### config.mk
export PLATFORM = ihp-sg13g2
export DESIGN_NAME = sdc_dma_wb_postbuf
export DESIGN_NICKNAME = d
export VERILOG_FILES = /design/src/rtl/sdc_dma_wb_postbuf.sv
export SDC_FILE = /design/constraint.sdc
export NUM_CORES = 1
export LEC_CHECK = 0
export BUFFER_PORTS_ARGS = -buffer_cell sg13g2_buf_1
export CAP_MARGIN = 20
export CELL_PAD_IN_SITES_DETAIL_PLACEMENT = 2
export CELL_PAD_IN_SITES_GLOBAL_PLACEMENT = 2
export CORE_MARGIN = 25
export CORE_UTILIZATION = 48
export CTS_CLUSTER_DIAMETER = 100
export DETAILED_ROUTE_END_ITERATION = 10
export PLACE_DENSITY_LB_ADDON = 0.1
export RECOVER_POWER = 25
export SYNTH_ARGS = -nofsm -noshare
export SYNTH_HDL_FRONTEND = slang
export SYNTH_SLANG_ARGS = --single-unit
### constraint.sdc
create_clock -name i_clk -period 3 [get_ports i_clk]
set_input_delay 0.45 -clock i_clk [delete_from_list [all_inputs] [get_ports i_clk]]
set_output_delay 0.45 -clock i_clk [all_outputs]
set_load 0.005 [all_outputs]
### src/rtl/sdc_dma_wb_postbuf.sv
// Posted-write buffer and classic-to-pipelined Wishbone bridge for the
// SD controller DMA master; reads stay ordered behind buffered writes.
module sdc_dma_wb_postbuf #(
    parameter int AW      = 30,
    parameter int DW      = 32,
    parameter int LGFIFO  = 3,
    parameter int MAX_OUT = 4
) (
    input  logic            i_clk,
    input  logic            i_reset,
    input  logic            i_scyc,
    input  logic            i_sstb,
    input  logic            i_swe,
    input  logic [AW-1:0]   i_saddr,
    input  logic [DW-1:0]   i_sdata,
    input  logic [DW/8-1:0] i_ssel,
    output logic            o_sack,
    output logic [DW-1:0]   o_sdata,
    output logic            o_serr,
    output logic            o_mcyc,
    output logic            o_mstb,
    output logic            o_mwe,
    output logic [AW-1:0]   o_maddr,
    output logic [DW-1:0]   o_mdata,
    output logic [DW/8-1:0] o_msel,
    input  logic            i_mstall,
    input  logic            i_mack,
    input  logic [DW-1:0]   i_mdata,
    input  logic            i_merr,
    output logic            o_werr,
    input  logic            i_werr_clr
);
    localparam int SW    = DW / 8;
    localparam int EW    = AW + DW + SW;
    localparam int DEPTH = 1 << LGFIFO;
    localparam int OW    = $clog2(MAX_OUT + 1);

    typedef enum logic [1:0] {
        M_IDLE,
        M_WRITE,
        M_RD_REQ,
        M_RD_ACK
    } mstate_t;

    logic [EW-1:0]   mem_q [DEPTH];
    logic [EW-1:0]   head;
    logic [LGFIFO:0] wr_q, wr_d, rd_q, rd_d;
    logic [OW-1:0]   out_q, out_d;
    mstate_t         st_q, st_d;
    logic            mcyc_q, mcyc_d, mstb_q, mstb_d, mwe_q, mwe_d;
    logic            sack_q, sack_d, serr_q, serr_d;
    logic            werr_q, werr_d, rlive_q, rlive_d;
    logic [DW-1:0]   sdata_q, sdata_d, rdat_q, rdat_d;
    logic [AW-1:0]   raddr_q, raddr_d;
    logic [SW-1:0]   rsel_q, rsel_d;
    logic            empty, full, req, push, issue, rd_acc, wack;

    assign empty  = (wr_q == rd_q);
    assign full   = (wr_q[LGFIFO] != rd_q[LGFIFO]) &&
                    (wr_q[LGFIFO-1:0] == rd_q[LGFIFO-1:0]);
    assign req    = i_scyc & i_sstb & ~sack_q & ~serr_q;
    assign push   = req & i_swe & ~full;
    assign issue  = (st_q == M_WRITE) & mstb_q & ~i_mstall;
    assign rd_acc = req & ~i_swe & (st_q == M_IDLE) & empty & (out_q == '0);
    assign wack   = i_mack & (out_q != '0);
    assign head   = mem_q[rd_q[LGFIFO-1:0]];

    always_ff @(posedge i_clk) begin
        if (push)
            mem_q[wr_q[LGFIFO-1:0]] <= {i_saddr, i_sdata, i_ssel};
    end

    always_comb begin
        st_d    = st_q;
        wr_d    = wr_q;
        rd_d    = rd_q;
        out_d   = out_q;
        sack_d  = 1'b0;
        serr_d  = 1'b0;
        sdata_d = sdata_q;
        raddr_d = raddr_q;
        rdat_d  = rdat_q;
        rsel_d  = rsel_q;
        rlive_d = rlive_q & i_scyc;
        werr_d  = i_werr_clr ? 1'b0 : werr_q;
        if (push) begin
            wr_d   = wr_q + 1'b1;
            sack_d = 1'b1;
        end
        if (issue)
            rd_d = rd_q + 1'b1;
        unique case (st_q)
            M_IDLE: begin
                if (wr_d != rd_d) begin
                    st_d = M_WRITE;
                end else if (rd_acc) begin
                    st_d    = M_RD_REQ;
                    raddr_d = i_saddr;
                    rdat_d  = i_sdata;
                    rsel_d  = i_ssel;
                    rlive_d = 1'b1;
                end
            end
            M_WRITE: begin
                // An error abandons the burst, including a write posted now
                if (i_merr) begin
                    werr_d = 1'b1;
                    wr_d   = '0;
                    rd_d   = '0;
                    out_d  = '0;
                    st_d   = M_IDLE;
                end else begin
                    out_d = out_q + OW'(issue) - OW'(wack);
                    if (wr_d == rd_d && out_d == '0)
                        st_d = M_IDLE;
                end
            end
            M_RD_REQ: begin
                if (!i_mstall)
                    st_d = M_RD_ACK;
            end
            M_RD_ACK: begin
                if (i_merr) begin
                    serr_d = rlive_d;
                    st_d   = M_IDLE;
                end else if (i_mack) begin
                    sack_d  = sack_d | rlive_d;
                    sdata_d = i_mdata;
                    st_d    = M_IDLE;
                end
            end
            default: st_d = M_IDLE;
        endcase
        mcyc_d = (st_d != M_IDLE);
        mwe_d  = (st_d == M_WRITE);
        mstb_d = (st_d == M_RD_REQ) ||
                 ((st_d == M_WRITE) && (wr_d != rd_d) &&
                  (out_d < OW'(MAX_OUT)));
    end

    always_ff @(posedge i_clk) begin
        if (i_reset) begin
            st_q    <= M_IDLE;
            wr_q    <= '0;
            rd_q    <= '0;
            out_q   <= '0;
            mcyc_q  <= 1'b0;
            mstb_q  <= 1'b0;
            mwe_q   <= 1'b0;
            sack_q  <= 1'b0;
            serr_q  <= 1'b0;
            werr_q  <= 1'b0;
            rlive_q <= 1'b0;
            sdata_q <= '0;
            raddr_q <= '0;
            rdat_q  <= '0;
            rsel_q  <= '0;
        end else begin
            st_q    <= st_d;
            wr_q    <= wr_d;
            rd_q    <= rd_d;
            out_q   <= out_d;
            mcyc_q  <= mcyc_d;
            mstb_q  <= mstb_d;
            mwe_q   <= mwe_d;
            sack_q  <= sack_d;
            serr_q  <= serr_d;
            werr_q  <= werr_d;
            rlive_q <= rlive_d;
            sdata_q <= sdata_d;
            raddr_q <= raddr_d;
            rdat_q  <= rdat_d;
            rsel_q  <= rsel_d;
        end
    end

    assign o_mcyc  = mcyc_q;
    assign o_mstb  = mstb_q;
    assign o_mwe   = mwe_q;
    assign {o_maddr, o_mdata, o_msel} =
        (st_q == M_WRITE) ? head : {raddr_q, rdat_q, rsel_q};
    assign o_sack  = sack_q;
    assign o_serr  = serr_q;
    assign o_sdata = sdata_q;
    assign o_werr  = werr_q;
endmodule
Word-level counts from Yosys, hierarchy flattened
Memory sizes are Yosys's and may differ from the RTL's. A register that Yosys moved wholly into a read port is not among the register bits.
Cells that the tools add are included.
W data, S select, Z words.
Cells by class
  $lt $le $gt $ge: 1
  mux-type cells: 29
  reductions and logical operators: 13
  bitwise operators: 22
  equality and inequality tests: 11
  $add $sub $neg: 4
Operators with widths (count)
  $mux W66: 1
  $mux W4: 6
  $mux W2: 7
  $and A1 B1 Y1: 13
  $mux W1: 11
  $mux W3: 3
  $add A4 B1 Y4 const B: 2
  $eq A4 B4 Y1: 2
  $ne A4 B4 Y1: 2
  $not A1 Y1: 8
  $pmux W2 S4: 1
  $eq A2 B2 Y1 const B: 3
  $logic_not A3 Y1: 2
  $reduce_and A3 Y1: 2
  $eq A2 B1 Y1 const B: 2
  $logic_and A1 B1 Y1: 4
  $add A3 B1 Y3: 1
  $eq A3 B3 Y1: 1
  $lt A3 B3 Y1 const B: 1
  $reduce_bool A3 Y1: 1
  $reduce_or A3 Y1: 1
  $sub A3 B1 Y3: 1
  $logic_not A2 Y1: 1
  $reduce_bool A2 Y1: 1
  3 further kinds: 3
Storage, ports and cells
  input port bits: 107
  output and inout port bits: 104
  memories: 1
  word-level logic and storage cells: 96
  RAM bits: 528
  register bits: 118
Memories
  mem_q: words 8, width 66, read ports 1, clocked after memory_dff 1, write ports 1, RTL line 45  | logic [EW-1:0] mem_q [DEPTH];

Logic depth before layout (Yosys ltp)
Gate-level depths: netlist of run 1.
  depth in word-level cells: 15
  mapped depth: 12
  gate-level depth less buffers: 7

Worst setup path after synthesis of run 1
Ideal clock, no wire load.
  path type: input -> register
  start: input i_sstb
  end: register mcyc_q (netlist: o_mcyc)
  arrival: 1.524 ns
  cell stages on the path: 9
  path buffers: 2
  data required time: 2.870 ns
  slack: 1.347 ns
  path through: and2_1 -> and4_1 -> buf_1 -> and2_1 -> buf_8 -> and4_1 -> a221oi_1 -> a221oi_1 -> a21oi_2
Between the ends
  cells in the longest elaborated chain, start to end: 12
  elaborated cells between the ends (all ways): 19
  classes of those cells: 2 x eq/ne; 6 x mux; 9 x bitwise; 2 x reduce/logical
Ends and longest elaborated chain
  from (decl): RTL line 12  | input logic i_sstb,
  $and A1 B1 Y1 (*) (3 in series): RTL line 61  | assign req = i_scyc & i_sstb & ~sack_q & ~serr_q;
  $and A1 B1 Y1 (2 in series): RTL line 62  | assign push = req & i_swe & ~full;
  $mux W4: RTL line 86  | if (push) begin
  $eq A4 B4 Y1: RTL line 114  | if (wr_d == rd_d && out_d == '0)
  $logic_and A1 B1 Y1: RTL line 114
  $mux W2: RTL line 114
  $mux W2: RTL line 106  | if (i_merr) begin
  $pmux W2 S4 (*): RTL line 92  | unique case (st_q)
  $reduce_bool A2 Y1 (*): RTL line 134  | mcyc_d = (st_d != M_IDLE);
  to (signal assigned): RTL line 163  | mcyc_q <= mcyc_d;
  to (decl): RTL line 50  | logic mcyc_q, mcyc_d, mstb_q, mstb_d, mwe_q, mwe_d;
Every way passes the cells marked *; elsewhere a longest branch is shown, timed or not.
A chain may end at the register's enable or synchronous reset.

==> qor.txt, run 1 <==
worst r2r path cells: 8
most frequent cells in the layout: 646 x dfrbpq_1, 646 x tiehi, 529 x mux2_1, 502 x buf_1, 277 x nand2_1
startpoint types: flop
Overall Global Routing Usage: 10.2%
Seq cells post-synth: 646
Slew @ Worst Pin: 629 ps
FF-to-FF Start: rd_q[3]
Die Wd: 388 µm
Placer Congestion: 0.558
hold depth: 3
r2r endpoint: mem_q[3][49]
slew margin rel.: 74.9%
flop2flop setup slack: 630 ps
Setup TNS Final: 0 ps
total power per unit cell area: 329 nW/µm²
crit path time final: 2740 ps
P_leak: 3.24 µW
Crit path depth: 8
failing checks: fanout limit
Crit Path Max Fanout: 8
worst min path class: in2reg
n_taps: 0
clock transition at the registers of the reported paths: 30 ps
most numerous cell on the critical path: buf_1
Slowest-stage cell, CP: buf_1
row cnt: 88
status: finished, violations left
hpwl dp: 88600 µm
worst setup path category: reg2out
CTS tree: done
post-CTS setup buffer count: 0
buffers and inverters on the worst path: 4
DRC Markers: 0
antenna violations before repair: 0
1st-iter DRT viols: 756
max-cap violations: 0
fin. max-slew vios: 0
final hold violations: 0
Skew-Pair Late Insertion Delay: 350 ps
Avg Cell Area, Syn: 24.2 µm²
H-tree levels: 4
required time of the critical path: 2550 ps
fmax: 365 MHz
crit end category: primary output
PostCTS Resize Cnt: 0
Hold Path End: o_sdata[26]
Nets: 3381
root buf cell: buf_16
Initial Util: 48.8%
die area: 150000 µm²
Data arrival, critical path: 2290 ps
number of global-route vias before repair: 22500
Critical Path Max Stage Delay: 430 ps
Min-Delay Startpoint: i_mdata[26]
RSZ-0062 raised after global routing: no
drt wl/cell: 36.1 µm
Post-Synthesis Cells: 2263
Die Y: 388 µm
Num CTS Buffers: 98
Post-DRT Antenna Nets: 0
first-pass GRT wire length: 178000 µm
CP cell instances: buf_2, buf_1, buf_1, mux4_1, and2_1, a21oi_1, o21ai_1, buf_1
Setup WS pre-CTS: 615 ps
clk sinks: 646
YS warnings: 1
via count: 19500
largest net degree at the start of global routing: 17
cts hold-fix bufs: 0
clk_skew: 9.42 ps
Routed WL: 119000 µm
period utilization: 91.4%
number of I/O port buffers: 210
boundary pin count: 211
VDD IR max: 0.00798 V
Yosys cell types: 35
cell family with most CP delay: buffers and inverters
post-synthesis cell area: 54800 µm²
1st-pass router iterations: 5
synth-to-layout area growth: 20.4%
Setup violations, final: 0
Core ar.: 112000 µm²
Power Total: 21700 µW
ANT cells: 0
vias per cell: 5.94
final setup margin: 257 ps
sequential fraction of the synthesis area: 57.8%
Worst Setup SP: rd_q[0]
dominant synthesized flop cell: dfrbpq_1
layout cell share with drive strength beyond 1: 4.05%
max-fanout violation count: 1
grt total ovfl: 0
Clock Tree Buf Depth: 3
[synthesized netlist by cell type, types with 8 or more instances]
master	n	area [µm²]
buf_2	50	454
and2_1	72	653
buf_4	34	494
mux2_1	529	9600
nor2_1	20	145
o21ai_1	75	680
xnor2_1	11	160
inv_1	9	49.0
nand2_1	277	2010
buf_8	8	189
mux4_1	132	5030
dfrbpq_1	646	31600
buf_1	154	1120
a21oi_1	170	1540
[final cells by class]
class,instances,area (µm²)
Fill cell,6057,46100
Sequential cell,646,31600
Multi-Input combinational cell,1358,20700
Clock buffer,113,5130
Tie cell,646,4690
Timing Repair Buffer,515,3770
Inverter,9,49.0
Clock inverter,1,7.26
[flip-flops by register name, indices dropped and copies added, names as in the netlist, 2 cells and up]
signal,flops
st_q,2
rdat_q,32
raddr_q,30
rd_q,4
out_q,3
rsel_q,4
o_sdata,32
wr_q,4
mem_q,528
[how the worst max path moves through the flow]
stage                   to  slack, ps
2_1_floorplan       o_mcyc       1350
3_3_place_gp    raddr_q[4]        670
3_5_place_dp   mem_q[1][4]        610
4_1_cts        o_mdata[14]        200
5_1_grt         o_maddr[8]         80
6_report       o_mdata[14]        260
[worst min-delay path, delay by kind of cell]
kind	cells	cell delay [ps]
buffers and inverters	1	50
AOI/OAI and AO/OA	1	50
and+or+nand+nor	1	30
[cell families (layout without fill, tap and decap cells)]
| group | Yosys count | count (layout) | share of synthesized area, % |
|---|---|---|---|
| buffers and inverters | 258 | 638 | 4.45 |
| DFF | 646 | 646 | 57.8 |
| and+or+nand+nor | 420 | 420 | 6.15 |
| other | 1 | 646 | 0.0133 |
| AOI/OAI and AO/OA | 262 | 262 | 4.47 |
| muxes | 661 | 661 | 26.7 |
| xor gates and xnor gates | 15 | 15 | 0.398 |
[metrics by stage]
| step | area [µm²] | cells | util, % | hold WS (ps) |
|---|---|---|---|---|
| after global routing | 65900 | 3288 | 58.8 | 208 |
| after floorplan | 59400 | 2908 | - | 270 |
| after detailed placement | 60800 | 3174 | 54.3 | 288 |
| final | 65900 | 3288 | 58.8 | 271 |
| after CTS | 66000 | 3288 | 58.9 | 215 |
| after global placement | 60800 | 3174 | 54.3 | 281 |
[per-layer routing]
metal	share of wire (%)	vias up	GRT usage (%)	wire length [µm]
Metal1	-	10100	-	-
Metal3	44	118	16.4	52400
Metal5	0	-	0	0
Metal4	0.65	0	0.00561	770
Metal2	55	9365	25.3	65500
[where the power goes]
| group | switching, µW | total, µW | internal [µW] |
|---|---|---|---|
| clock network | 2700 | 8170 | 5460 |
| registers | 168 | 12400 | 12300 |
| logic | 580 | 1120 | 542 |
Power figures use the tool's default switching activity.
==> inputs of run 2 (changes only) <==
Settings changed: ABC_CLOCK_PERIOD_IN_PS set to 3000, CORE_ASPECT_RATIO set to 0.75, CTS_CLUSTER_DIAMETER 100 to not set.
==> run 2 against run 1 <==
Effect of this change:
- the run still ends with fanout limit unresolved
- via count rose by 1.2%
- register-to-register slack worse by 70 ps
- total power is 0.17% higher
- clock power barely moved
- clock-buffer cell count did not move
- critical endpoint is now o_mdata[17]
- critical path type unchanged
- utilization increased by 0.20 points
- largest power group unchanged
- highest routed layer is now Metal5
- clock skew grew 2.0 ps
==> qor.txt, run 2 (same netlist as run 1, synthesis figures left out) <==
Design Area, Final: 66000 µm² (+0.10%)
Die Y: 342 µm (-12%)
Nets: 3389 (+0.24%)
required time of the critical path: 2550 ps (about the same)
CTS tree: done
FILL cells: 5971 (-1.4%)
max-cap violations: 0 (unchanged)
vias per cell: 6.00 (+0.91%)
first-pass GRT wire length: 185000 µm (+3.9%)
largest net degree at the start of global routing: 17 (unchanged)
fin. max-slew vios: 0 (unchanged)
status: finished, violations left
Slew @ Worst Pin: 708 ps (+79.0 ps)
antenna violations before repair: 0 (unchanged)
Clock Tree Buf Depth: 3 (unchanged)
DRT Metal2 WL: 68000 µm (+3.9%)
grt total ovfl: 0 (unchanged)
Routed WL: 123000 µm (+3.6%)
hpwl dp: 90200 µm (+1.8%)
number of I/O port buffers: 210 (unchanged)
n_taps: 0 (unchanged)
period utilization: 89.5% (-2.0 points)
Post-DP Area: 61000 µm² (+0.18%)
fmax: 373 MHz (+2.2%)
VDD IR max: 0.00746 V (-6.5%)
Die Wd: 440 µm (+13%)
Core ar.: 112000 µm² (-0.23%)
Num CTS Buffers: 98 (unchanged)
Util after Layout: 59.0% (+0.20 points)
Setup TNS Final: 0 ps (unchanged)
H-tree levels: 4 (unchanged)
crit end category: primary output
total power per unit cell area: 330 nW/µm² (about the same)
Post-DRT Antenna Nets: 0 (unchanged)
die area: 151000 µm² (+0.23%)
Data arrival, critical path: 2230 ps (-60 ps)
DRC Markers: 0 (unchanged)
most frequent cells in the layout: 646 x dfrbpq_1, 646 x tiehi, 529 x mux2_1, 501 x buf_1, 277 x nand2_1
max-fanout violation count: 1 (unchanged)
crit path time final: 2680 ps (-59.4 ps)
1st-iter DRT viols: 842 (+11%)
Crit Path Max Fanout: 8 (unchanged)
worst min path class: in2reg
P_leak: 3.24 µW (about the same)
boundary pin count: 211 (unchanged)
Overall Global Routing Usage: 10.4% (+0.22 points)
cts hold-fix bufs: 0 (unchanged)
final hold violations: 0 (unchanged)
layout cell share with drive strength beyond 1: 4.31% (+0.26 points)
max reg flops: 528 (unchanged)
failing checks: fanout limit
number of global-route vias before repair: 22700 (+1.1%)
synth-to-layout area growth: 20.6%
clk_skew: 11.4 ps (+2.00 ps)
Skew-Pair Late Insertion Delay: 340 ps (about the same)
RSZ-0062 raised after global routing: no
clk sinks: 646 (unchanged)
root buf cell: buf_16
1st-pass router iterations: 4 (-1)
Placer Congestion: 0.534 (-4.2%)
post-CTS setup buffer count: 0 (unchanged)
row cnt: 76 (-14%)
Placed Instances: 3182 (+0.25%)
Initial Util: 49.0% (+0.11 points)
startpoint types: flop
via count: 19800 (+1.2%)
clock transition at the registers of the reported paths: 20 ps (about the same)
drt wl/cell: 37.3 µm (+3.4%)
ANT cells: 0 (unchanged)
worst setup path category: reg2out
PostCTS Resize Cnt: 0 (unchanged)
final cell count without fillers: 3296 (+0.24%)
routed wl Metal3: 53900 µm (+2.9%)
slew margin rel.: 71.8% (-3.2 points)
Metal4 WL: 1020 µm (+33%)
Setup violations, final: 0 (unchanged)
[run 2: power breakdown]
group | switching [µW] | total, µW | internal (µW)
clock | 2710 | 8180 | 5460
combinational | 604 | 1150 | 544
sequential | 171 | 12400 | 12300
total | 3490 | 21800 | 18300
[run 2: path summary, 6_finish.rpt]
check | start | endpoint | slack, ps | cells past startpoint
min reg2reg | rdat_q[30] | rdat_q[30] | 290 | 2
max reg2reg | rd_q[3] | mem_q[0][57] | 560 | 7
max | rd_q[0] | o_mdata[17] | 320 | 9
min | i_mdata[28] | o_sdata[28] | 280 | 3
[run 2: final cells by class]
cell class | count | area (µm²) | area share, %
clock buffer | 113 | 5130 | 7.77
clock inverter | 1 | 7.26 | 0.0110
inverter | 9 | 49.0 | 0.0742
multi-input combinational | 1358 | 20700 | 31.3
sequential | 646 | 31600 | 47.9
tie | 646 | 4690 | 7.10
timing repair buffer | 523 | 3840 | 5.81
[run 2: worst max-delay path: stages (launching register included)]
cell and delay, ps:
dfrbpq_1 190, buf_2 150, buf_1 130, buf_1 320, buf_1 440, mux4_1 330, and2_1 80, a21oi_1 90
o21ai_1 70, buf_1 90
[run 2: metal layers]
layer	GRT usage [%]	up-vias	part of all wire (%)
Metal1	-	10100	-
Metal2	25.9	9552	55
Metal3	16.7	133	44
Metal4	0.122	2	0.83
Metal5	0	-	0.0016
[run 2: stage by stage]
stage	setup slack (ps)	hold slack, ps	total power (µW)
detailed placement	560	287	13600
CTS	224	216	21800
floorplan	1350	270	13200
global route	104	211	22300
global placement	668	281	13600
finish	316	281	21800
==> inputs of run 3 (changes only) <==
Settings changed: REMOVE_ABC_BUFFERS set to 1.
==> run 3 against run 2 <==
Effect of this change:
- the flow still finishes with violations (fanout limit)
- total power rose by 0.16%
- register-to-register slack better by 30 ps
- utilization increased by 0.16 points
- largest power group unchanged
- clock-buffer cell count stayed put
- largest cell class unchanged
==> qor.txt, run 3 (same netlist as run 1, synthesis figures left out) <==
startpoint types: flop
1st-pass router iterations: 5 (+1)
via count: 19800 (+0.25%)
Skew-Pair Late Insertion Delay: 350 ps (about the same)
Die Wd: 440 µm (unchanged)
PostCTS Resize Cnt: 0 (unchanged)
vias per cell: 6.00 (about the same)
FILL cells: 5982 (+0.18%)
required time of the critical path: 2550 ps (about the same)
Worst Setup EP: o_mdata[13]
H-tree levels: 4 (unchanged)
max-fanout violation count: 1 (unchanged)
clk sinks: 646 (unchanged)
Crit Path Max Fanout: 8 (unchanged)
Data arrival, critical path: 2320 ps (+90 ps)
crit path time final: 2770 ps (+81.8 ps)
Initial Util: 49.0% (unchanged)
worst setup path category: reg2out
period utilization: 92.2% (+2.7 points)
number of global-route vias before repair: 22600 (-0.36%)
post-CTS setup buffer count: 0 (unchanged)
clock transition at the registers of the reported paths: 30 ps (about the same)
Nets: 3395 (+0.18%)
fmax: 362 MHz (-3.0%)
Core ar.: 112000 µm² (unchanged)
Setup violations, final: 0 (unchanged)
max reg flops: 528 (unchanged)
antenna violations before repair: 0 (unchanged)
grt total ovfl: 0 (unchanged)
layout cell share with drive strength beyond 1: 4.72% (+0.42 points)
hpwl dp: 90800 µm (+0.71%)
drt wl/cell: 37.7 µm (+1.2%)
status: finished, violations left
number of I/O port buffers: 210 (unchanged)
hold depth: 3 (unchanged)
final hold violations: 0 (unchanged)
synth-to-layout area growth: 20.9%
slew margin rel.: 68.2% (-3.6 points)
Worst Setup SP: rd_q[0]
most frequent cells in the layout: 646 x dfrbpq_1, 646 x tiehi, 529 x mux2_1, 492 x buf_1, 277 x nand2_1
1st-iter DRT viols: 888 (+5.5%)
first-pass GRT wire length: 187000 µm (+0.96%)
Placer Congestion: 0.464 (-13%)
die area: 151000 µm² (unchanged)
worst r2r path cells: 7 (unchanged)
Register Area: 31600 µm² (unchanged)
Overall Global Routing Usage: 10.6% (+0.18 points)
multi-input logic area: 20700 µm² (about the same)
total power per unit cell area: 329 nW/µm² (-0.12%)
VDD IR max: 0.00631 V (-15%)
Slew @ Worst Pin: 798 ps (+89.9 ps)
Power Total: 21800 µW (+0.16%)
failing checks: fanout limit
FF-to-FF Start: rd_q[1]
n_taps: 0 (unchanged)
crit end category: primary output
Routed WL: 125000 µm (+1.3%)
Post-DRT Antenna Nets: 0 (unchanged)
P_leak: 3.23 µW (-0.34%)
boundary pin count: 211 (unchanged)
final cell count without fillers: 3302 (+0.18%)
row cnt: 76 (unchanged)
r2r endpoint: mem_q[0][11]
fin. max-slew vios: 0 (unchanged)
Num CTS Buffers: 98 (unchanged)
ANT cells: 0 (unchanged)
RSZ-0062 raised after global routing: no
worst min path class: in2reg
Die Y: 342 µm (unchanged)
max-cap violations: 0 (unchanged)
clk_skew: 8.02 ps (-3.40 ps)
Clock Tree Buf Depth: 3 (unchanged)
DRC Markers: 0 (unchanged)
Placed Instances: 3188 (+0.19%)
CTS tree: done
root buf cell: buf_16
largest net degree at the start of global routing: 17 (unchanged)
WHS: 274 ps (-6.48 ps)
cts hold-fix bufs: 0 (unchanged)
flop2flop setup slack: 590 ps (+30 ps)
==> run 3: cell type report <==
| type | instances | share of cell area [%] |
|---|---|---|
| Timing Repair Buffer | 529 | 6.07 |
| Sequential cell | 646 | 47.8 |
| Inverter | 9 | 0.0740 |
| Multi-Input combinational cell | 1358 | 31.2 |
| Clock buffer | 113 | 7.74 |
| Tie cell | 646 | 7.08 |
| Clock inverter | 1 | 0.0110 |
==> run 3: critical path, stage by stage (launching register included) <==
cell      delay [ps]
dfrbpq_1         200
buf_2            180
buf_1            230
buf_2            260
buf_1            410
mux4_1           330
and2_1            90
a21oi_1          110
o21ai_1           90
buf_1             90
==> run 3: how the worst min path moves through the flow <==
stage,from,endpoint,slack [ps]
after floorplan,raddr_q[0],raddr_q[0],270
after global placement,raddr_q[2],raddr_q[2],280
after detailed placement,rdat_q[25],rdat_q[25],290
after CTS,i_mdata[26],o_sdata[26],210
after global routing,i_mdata[26],o_sdata[26],220
final,i_mdata[26],o_sdata[26],270
==> run 3: power breakdown <==
part / total [µW] / internal (µW) / switching (µW)
Sequential: 12400 / 12300 / 176
Clock: 8220 / 5460 / 2760
Combinational: 1130 / 546 / 587
==> run 3: through the flow <==
step	TNS [ps]	utilization, %	cell area, µm²	worst slack [ps]
finish	0	59.2	66200	235
global route	0	59.2	66200	22.8
CTS	0	59.3	66300	149
detailed placement	0	54.7	61200	517
global placement	0	54.7	61200	569
floorplan	-2937610	-	57000	-6520
==> run 3: per-layer routing <==
layer / wire length (µm) / global-route usage (%)
Metal2: 73200 / 28.2
Metal3: 50400 / 15.6
Metal4: 977 / 0
Metal5: 2 / 0
